[src/rtl/stopwatch_ctrl.sv]
// Stopwatch run-control FSM with 10 ms prescaler and BCD mm:ss.cc timebase.
// Drives live time, a lap-freezable display value, and a sticky overflow flag.
module stopwatch_ctrl #(
   parameter int unsigned TICK_DIV = 1_000_000
) (
   input  logic        clk,
   input  logic        rst,
   input  logic        start_stop,
   input  logic        lap_clear,
   output logic [23:0] time_bcd,
   output logic [23:0] disp_bcd,
   output logic [1:0]  state,
   output logic        running,
   output logic        tick,
   output logic        overflow
);

   localparam int unsigned PW      = $clog2(TICK_DIV);
   localparam int unsigned NDIG    = 6;
   localparam logic [PW-1:0] PMAX  = PW'(TICK_DIV - 1);
   // Per-digit rollover limits, digit 0 = centisecond ones.
   localparam logic [NDIG-1:0][3:0] DIGIT_MAX = {4'd9, 4'd9, 4'd5, 4'd9, 4'd9, 4'd9};

   typedef enum logic [1:0] {
      S_IDLE  = 2'd0,
      S_RUN   = 2'd1,
      S_LAP   = 2'd2,
      S_PAUSE = 2'd3
   } state_e;

   state_e        state_q, state_d;
   logic [PW-1:0] pcnt_q, pcnt_d;
   logic [23:0]   time_q, time_d;
   logic [23:0]   lap_q, lap_d;
   logic [23:0]   disp_q, disp_d;
   logic          ovf_q, ovf_d;
   logic          tick_q, tick_d;
   logic          run_q, run_d;

   logic [23:0]   inc_val;
   logic          inc_wrap;
   logic          counting;

   // Ripple BCD increment of the live time; inc_wrap flags 99:59.99 rollover.
   always_comb begin : bcd_inc
      logic [NDIG-1:0][3:0] dig;
      logic                 carry;
      dig   = time_q;
      carry = 1'b1;
      for (int i = 0; i < int'(NDIG); i++) begin
         if (carry) begin
            if (dig[3'(i)] == DIGIT_MAX[3'(i)]) begin
               dig[3'(i)] = 4'd0;
            end else begin
               dig[3'(i)] = dig[3'(i)] + 4'd1;
               carry      = 1'b0;
            end
         end
      end
      inc_val  = dig;
      inc_wrap = carry;
   end

   assign counting = (state_q == S_RUN) || (state_q == S_LAP);

   // Next-state: prescaler, timebase, and run-control transitions.
   always_comb begin : next_state
      state_d = state_q;
      pcnt_d  = pcnt_q;
      time_d  = time_q;
      lap_d   = lap_q;
      ovf_d   = ovf_q;
      tick_d  = 1'b0;

      if (counting) begin
         if (pcnt_q == PMAX) begin
            pcnt_d = '0;
            time_d = inc_val;
            tick_d = 1'b1;
            if (inc_wrap) begin
               ovf_d = 1'b1;
            end
         end else begin
            pcnt_d = pcnt_q + PW'(1);
         end
      end

      // start_stop has priority; a simultaneous lap_clear is dropped.
      case (state_q)
         S_IDLE: begin
            if (start_stop) begin
               state_d = S_RUN;
            end
         end
         S_RUN: begin
            if (start_stop) begin
               state_d = S_PAUSE;
            end else if (lap_clear) begin
               state_d = S_LAP;
               lap_d   = time_d;
            end
         end
         S_LAP: begin
            if (start_stop) begin
               state_d = S_PAUSE;
            end else if (lap_clear) begin
               state_d = S_RUN;
            end
         end
         S_PAUSE: begin
            if (start_stop) begin
               state_d = S_RUN;
            end else if (lap_clear) begin
               state_d = S_IDLE;
               time_d  = '0;
               pcnt_d  = '0;
               lap_d   = '0;
               ovf_d   = 1'b0;
            end
         end
         default: begin
            state_d = S_IDLE;
         end
      endcase

      run_d  = (state_d == S_RUN) || (state_d == S_LAP);
      disp_d = (state_d == S_LAP) ? lap_d : time_d;
   end

   always_ff @(posedge clk) begin
      if (rst) begin
         state_q <= S_IDLE;
         pcnt_q  <= '0;
         time_q  <= '0;
         lap_q   <= '0;
         disp_q  <= '0;
         ovf_q   <= 1'b0;
         tick_q  <= 1'b0;
         run_q   <= 1'b0;
      end else begin
         state_q <= state_d;
         pcnt_q  <= pcnt_d;
         time_q  <= time_d;
         lap_q   <= lap_d;
         disp_q  <= disp_d;
         ovf_q   <= ovf_d;
         tick_q  <= tick_d;
         run_q   <= run_d;
      end
   end

   assign time_bcd = time_q;
   assign disp_bcd = disp_q;
   assign state    = state_q;
   assign running  = run_q;
   assign tick     = tick_q;
   assign overflow = ovf_q;

endmodule

[config.mk]
export PLATFORM = asap7
export DESIGN_NAME = stopwatch_ctrl
export DESIGN_NICKNAME = d
export VERILOG_FILES = /design/src/rtl/stopwatch_ctrl.sv
export SDC_FILE = /design/constraint.sdc
export NUM_CORES = 1
export LEC_CHECK = 0
export BUFFER_PORTS_ARGS = -buffer_cell BUFx2_ASAP7_75t_R
export CORE_ASPECT_RATIO = 1.1
export CORE_MARGIN = 1.5
export CORE_UTILIZATION = 45
export CORNER = BC
export CTS_BUF_LIST = BUFx8_ASAP7_75t_R
export DETAILED_ROUTE_END_ITERATION = 16
export PLACE_DENSITY = 0.68
export SLEW_MARGIN = 20
export SYNTH_ARGS = -nofsm -noshare
export SYNTH_HDL_FRONTEND = slang
export SYNTH_SLANG_ARGS = --single-unit
export TNS_END_PERCENT = 30
[constraint.sdc]
# times in ps, capacitances in fF
create_clock -name clk -period 240 [get_ports clk]
set_input_delay 0 -clock clk [delete_from_list [all_inputs] [get_ports clk]]
set_output_delay 0 -clock clk [all_outputs]
set_load 0.5 [all_outputs]
==> impl_metrics.toml, run 1 <==
[worst_setup_path]
crit_required_ps = 270
worstPathArrival_ps = 263
cp.depth = 7
reg2reg_from = "pcnt_q[0]$_SDFF_PP0_"
critPathKind = "reg -> reg"
max_stage_delay_ps = 47
path_cells = "OR4x1 > OR2x2 > OR4x2 > BUFx3 > OA21x2 > OR3x1 > AOI22x1"
cp-end-kind = "flip-flop"
critical_path_buf_inv_count = 1
ff2ff_path_depth = 7
ff2ff_setup_slack_ps = 7
cpLargestDelayFamily = "simple AND/OR/NAND/NOR gates"
r2r_end = "disp_bcd[8]$_SDFF_PP0_"
startpoint = "pcnt_q[0]$_SDFF_PP0_"
start_kind = "flip-flop"
critPathMaxFanout = 6
crit_path_end = "disp_bcd[8]$_SDFF_PP0_"
slowest_stage = "DFFHQNx1"

[timing]
final-hold-violation-count = 0
setup_viol = 0
tightest_slew_ps = 79.6
fin_crit_sh = 0.969
max_freq_mhz = 4300
period_minus_slack_ps = 233
finClkSkew_ps = 3.38
slew_headroom = 0.751
whs_ps = 6.99
drv_slew = 0
rsz0062_at_grt = "false"

[yosys]
synth_cells = 508
ys_warn_count = 1
synth-simple-area-share = 0.266
syn_area_per_cell_um2 = 0.129
synth_commonest_cells = "DFFHQNx1, INVx1, OR3x1"
synthesis.area_um2 = 65.6
syn-num-nets = 512
synthArstFlopShare = 0
synth.most_common_cell = "DFFHQNx1"
ys_types = 32
synth_compound_area_frac = 0.176
synth_ff_type = "DFFHQNx1"
synthXorXnorAreaFrac = 0.0420
synth_comb_area_leader = "simple AND/OR/NAND/NOR gates"
yosysTopAreaCellShare = 0.427
synth_top_cell_by_area = "DFFHQNx1"
synthAdderAreaFrac = 0
synth_seq_area_share = 0.427
netlist_top_cells_area = "DFFHQNx1, OR3x1, INVx1"
ys_ff_latch = 96

[global_route]
gr-total-overflow = 0
grt_max_degree = 22
grt_use_total = 0.0706
grt_pass1_wl_um = 2080
grt_pass1_vias = 4334

[route]
via_per_inst = 6.74
drt_iter0_markers = 113
routed_wl_um = 1300
wl_m4_um = 102
routedWlPerCell_um = 1.89
drc = 0
num_vias = 4631
wl_m3_um = 651
final_antenna_net_count = 0
wirelength_m2_um = 518
drtPass1Iterations = 4

[clocking]
cts_setup_buffers = 0
clock-root-buffer = "BUFx8"
numCtsBuffers = 9
cts_tree = "done"
cts_max_level = 3
clkSinkCount = 96
path_clk_slew_ps = 14
clk_latency_ps = 43
clockBufferDepth = 2

[pwr]
p_int_uw = 837
power.density_nw_per_um2 = 14700
p_seq_frac = 0.555
power_frac_comb = 0.073
power_frac_clock = 0.372
switching_share = 0.250
p_leak_nw = 51.0
peakVddDrop_uv = 4290
p_sw_uw = 280

[place]
dp_hpwl_um = 971
gp_congestion = 0.539
post_dp_cell_area_um2 = 73.6
port_buffers = 55

[die]
die_x_um = 14.5
coreArea_um2 = 143
num_rows = 46
io_pins = 57
start_util = 0.459
die_y_um = 15.7
dieArea_um2 = 227

[layout]
syn2layout_area_growth_pct = 16.0
finalInstanceArea_um2 = 76.1
layout-drive-gt1-share = 0.365
antenna_cells = 0
fin_nets = 594

[hold_path]
hold_path.class = "in -> reg"

[outcome]
status = "complete, no violations"

[run]
cap_violations = 0
[power by group through the flow]
stage	Combinational (mW)	Clock [mW]	Sequential, mW
4_1_cts	0.0824	0.420	0.620
3_5_place_dp	0.0802	0	0.640
2_1_floorplan	0.0661	0	0.638
3_3_place_gp	0.0799	0	0.640
6_report	0.0819	0.416	0.619
5_1_grt	0.0859	0.435	0.620
[flip-flops by register name (all words and copies together) (netlist names)]
signal / cells
disp_bcd: 24
lap_q: 24
time_bcd: 24
pcnt_q: 20
state: 2
running: 1
tick: 1
[cells in the final DEF (no fill, tap or decap), types with 2 or more instances in the layout]
cell	count
AND2x2	32
AND3x1	18
AND4x1	13
AND5x1	6
AO21x1	15
AO31x2	2
AO32x1	6
AOI21x1	18
AOI22x1	5
BUFx2	60
BUFx3	40
BUFx6f	2
BUFx8	9
DFFHQNx1	96
INVx1	75
INVx3	2
INVx6	2
NAND2x1	14
NOR2x1	33
NOR3x1	2
OA211x2	16
OA21x2	21
OA22x2	3
OAI21x1	9
OAI22x1	3
OR2x2	10
OR3x1	39
OR4x1	13
OR5x1	8
XNOR2x1	2
XNOR2x2	11
XOR2x2	4
[stage by stage]
stage               worst slack, ps  setup TNS, ps   util  power (mW)  instances
floorplan                     -9.07          -16.2      -       0.704        508
global placement               7.78              0  0.515       0.720        666
detailed placement             5.10              0  0.515       0.720        666
CTS                            3.29              0  0.533        1.12        687
global route                   1.37              0  0.533        1.14        687
finish                         7.36              0  0.533        1.12        687
[worst min-delay path by stage]
stage          cells after the start        from             endpoint
2_1_floorplan                      2   lap_clear  state[0]$_SDFF_PP0_
3_3_place_gp                       3   lap_clear  state[0]$_SDFF_PP0_
3_5_place_dp                       3   lap_clear  state[0]$_SDFF_PP0_
4_1_cts                            4  start_stop   running$_SDFF_PP0_
5_1_grt                            4  start_stop   running$_SDFF_PP0_
6_report                           4  start_stop   running$_SDFF_PP0_
[routing by layer]
layer	track usage	share of wire	vias to the layer above
M3	0.146	0.50	233
M7	0	0	-
M2	0.156	0.40	2483
M4	0.0190	0.079	36
M5	0.0202	0.020	0
M1	-	-	1879
M6	0	0	0
[worst reg2reg max path: stages, from the launching register on]
cell and delay (ps):
DFFHQNx1 47, OR4x1 34, OR2x2 23, OR4x2 37
BUFx3 22, OA21x2 19, OR3x1 26, AOI22x1 12
[cell type report]
class | instances | area [um^2]
fill | 723 | 66.7
timing repair buffer | 102 | 8.16
clock inverter | 7 | 0.583
inverter | 74 | 3.24
tap | 92 | 2.68
sequential | 96 | 28.0
clock buffer | 9 | 1.57
tie | 1 | 0.0437
multi-input combinational | 306 | 31.8
[repair_timing]
action                     4_1_cts  5_1_grt
hold endpoints to repair         8        0
gates resized for setup          0        1
hold buffers                     5        0
setup endpoints to repair        0        2
[cells by family (layout without fill, tap and decap cells)]
family,after synthesis,in the layout
AOI/OAI and AO/OA,100,100
DFF,96,96
xor gates and xnor gates,17,17
and+or+nand+nor,189,189
other,1,1
buffers and inverters,105,192
Note: power is estimated with default switching activity, not from simulation.
==> inputs of run 2 (changes only) <==
--- a/config.mk
+++ b/config.mk
@@ -8,11 +8,11 @@
 export BUFFER_PORTS_ARGS = -buffer_cell BUFx2_ASAP7_75t_R
 export CORE_ASPECT_RATIO = 1.1
 export CORE_MARGIN = 1.5
-export CORE_UTILIZATION = 45
+export CORE_UTILIZATION = 55
 export CORNER = BC
 export CTS_BUF_LIST = BUFx8_ASAP7_75t_R
 export DETAILED_ROUTE_END_ITERATION = 16
-export PLACE_DENSITY = 0.68
+export PLACE_DENSITY = 0.8
 export SLEW_MARGIN = 20
 export SYNTH_ARGS = -nofsm -noshare
 export SYNTH_HDL_FRONTEND = slang
==> constraint.sdc (replaced) <==
# times in ps, capacitances in fF
create_clock -name clk -period 240 [get_ports clk]
set_input_delay 0 -clock clk [delete_from_list [all_inputs] [get_ports clk]]
set_output_delay 0 -clock clk [all_outputs]
set_load 2 [all_outputs]
==> run 2 against run 1 <==
  * Sequential share of layout area about the same
  * Clock-buffer cell count up 1
  * Clock power about the same
  * Critical endpoint is now disp_bcd[11]$_SDFF_PP0_
  * Largest cell class unchanged
  * Largest power group unchanged
==> impl_metrics.toml, run 2 (synthesized netlist as in run 1, its figures left out) <==
[worst_setup_path]
critPathMaxFanout = 8
reg2reg_from = "pcnt_q[18]$_SDFF_PP0_"
slowest_stage = "OR4x1"
startpoint = "pcnt_q[18]$_SDFF_PP0_"
critical_path_buf_inv_count = 1
max_stage_delay_ps = 41
path_cells = "OR2x2 > OR5x1 > OR4x1 > BUFx6f > OR3x1 > OA211x2 > AOI22x1"
cp-end-kind = "flip-flop"
critPathKind = "reg -> reg"
start_kind = "flip-flop"
ff2ff_path_depth = 7
crit_required_ps = 269
cp.depth = 7
cpLargestDelayFamily = "simple AND/OR/NAND/NOR gates"
worstPathArrival_ps = 264

[timing]
drv_slew = 0
fin_crit_sh = 0.978
setup_slack_ps = 5.28
rsz0062_at_grt = "false"
tightest_slew_ps = 76.7
period_minus_slack_ps = 235
finClkSkew_ps = 3.00
max_freq_mhz = 4260
final-hold-violation-count = 0
slew_headroom = 0.760
setup_viol = 0

[layout]
fin_cells = 680
syn2layout_area_growth_pct = 15.9
final_cell_mix = "DFFHQNx1, INVx1, BUFx2"
layout-drive-gt1-share = 0.365
regArea_um2 = 28.0
antenna_cells = 0
multi_input_area_um2 = 31.8
fin_nets = 597
final.fill_count = 615
final_common_cell = "DFFHQNx1"

[die]
io_pins = 57
start_util = 0.572
die_x_um = 13.4
num_rows = 41
dieArea_um2 = 194
die_y_um = 14.5
coreArea_um2 = 115

[place]
dp_hpwl_um = 943
placedCellCount = 659
dpl_worst_slack_ps = 5.61
port_buffers = 55
gp_congestion = 0.555

[run]
cap_violations = 0

[route]
num_vias = 4702
routedWlPerCell_um = 1.80
routed_wl_um = 1230
drc = 0
via_per_inst = 6.91
final_antenna_net_count = 0
drt_iter0_markers = 140
drtPass1Iterations = 4

[outcome]
status = "complete, no violations"

[pwr]
p_leak_nw = 51.4
peakVddDrop_uv = 6670
power.density_nw_per_um2 = 14700
total_power_mw = 1.12

[clocking]
cts_tree = "done"
path_clk_slew_ps = 15
clock-root-buffer = "BUFx8"
cts_max_level = 3
clk_latency_ps = 42
numCtsBuffers = 9
clkSinkCount = 96
cts.repair.resized = 0
clockBufferDepth = 2

[global_route]
grt_use_m4 = 0.0212
grt_pass1_vias = 4308
m2_usage = 0.181
top_usage_layer = "M2"
grt_pass1_wl_um = 2020
grt_max_degree = 21
gr-total-overflow = 0
grt_use_total = 0.0782
gr-usage-m3 = 0.156

[hold_path]
hold_path.class = "in -> reg"
hold_path_depth = 4
hp-start = "start_stop"
run 2: layout make-up:
| class | count | share of cell area |
|---|---|---|
| Clock buffer | 10 | 0.0230 |
| Clock inverter | 6 | 0.00575 |
| Inverter | 74 | 0.0426 |
| Multi-Input combinational cell | 306 | 0.418 |
| Sequential cell | 96 | 0.368 |
| Tap cell | 82 | 0.0314 |
| Tie cell | 1 | 0.000575 |
| Timing Repair Buffer | 105 | 0.110 |
run 2: per-stage QoR:
step	TNS (ps)	util	cell area, um^2	hold slack [ps]
finish	0	0.663	76.0	8.70
global route	0	0.663	76.0	7.59
CTS	0	0.662	76.0	7.89
detailed placement	0	0.640	73.5	32.0
global placement	0	0.640	73.5	31.8
floorplan	-16.5	-	65.6	13.2
run 2: metal layers:
layer	part of all wire	wire (um)
M2	0.39	482
M3	0.49	601
M4	0.094	115
M5	0.022	27
M6	0	0
M7	0	0
run 2: worst register-to-register path, stage delays in order (launching register included):
cell,delay [ps]
DFFHQNx1,39
OR2x2,19
OR5x1,40
OR4x1,41
BUFx6f,23
OR3x1,20
OA211x2,28
AOI22x1,12
run 2: what timing repair did:
item                                    CTS  global route
setup buffers                             0             1
hold buffers                              4             0
endpoints found under the setup margin    0             2
endpoints found under the hold margin     7             0
run 2: path summary, 6_finish.rpt:
kind              slack [ps]                       to
setup reg to reg           5  disp_bcd[11]$_SDFF_PP0_
hold reg to reg           43   disp_bcd[9]$_SDFF_PP0_
hold / removal             9       running$_SDFF_PP0_
setup / recovery           5  disp_bcd[11]$_SDFF_PP0_
run 2: power by group:
| group | internal (mW) | leakage [nW] | total (mW) | switching [mW] |
|---|---|---|---|---|
| clock | 0.201 | 1.82 | 0.413 | 0.212 |
| combinational | 0.0374 | 33.8 | 0.0877 | 0.0502 |
| sequential | 0.614 | 15.8 | 0.619 | 0.00493 |
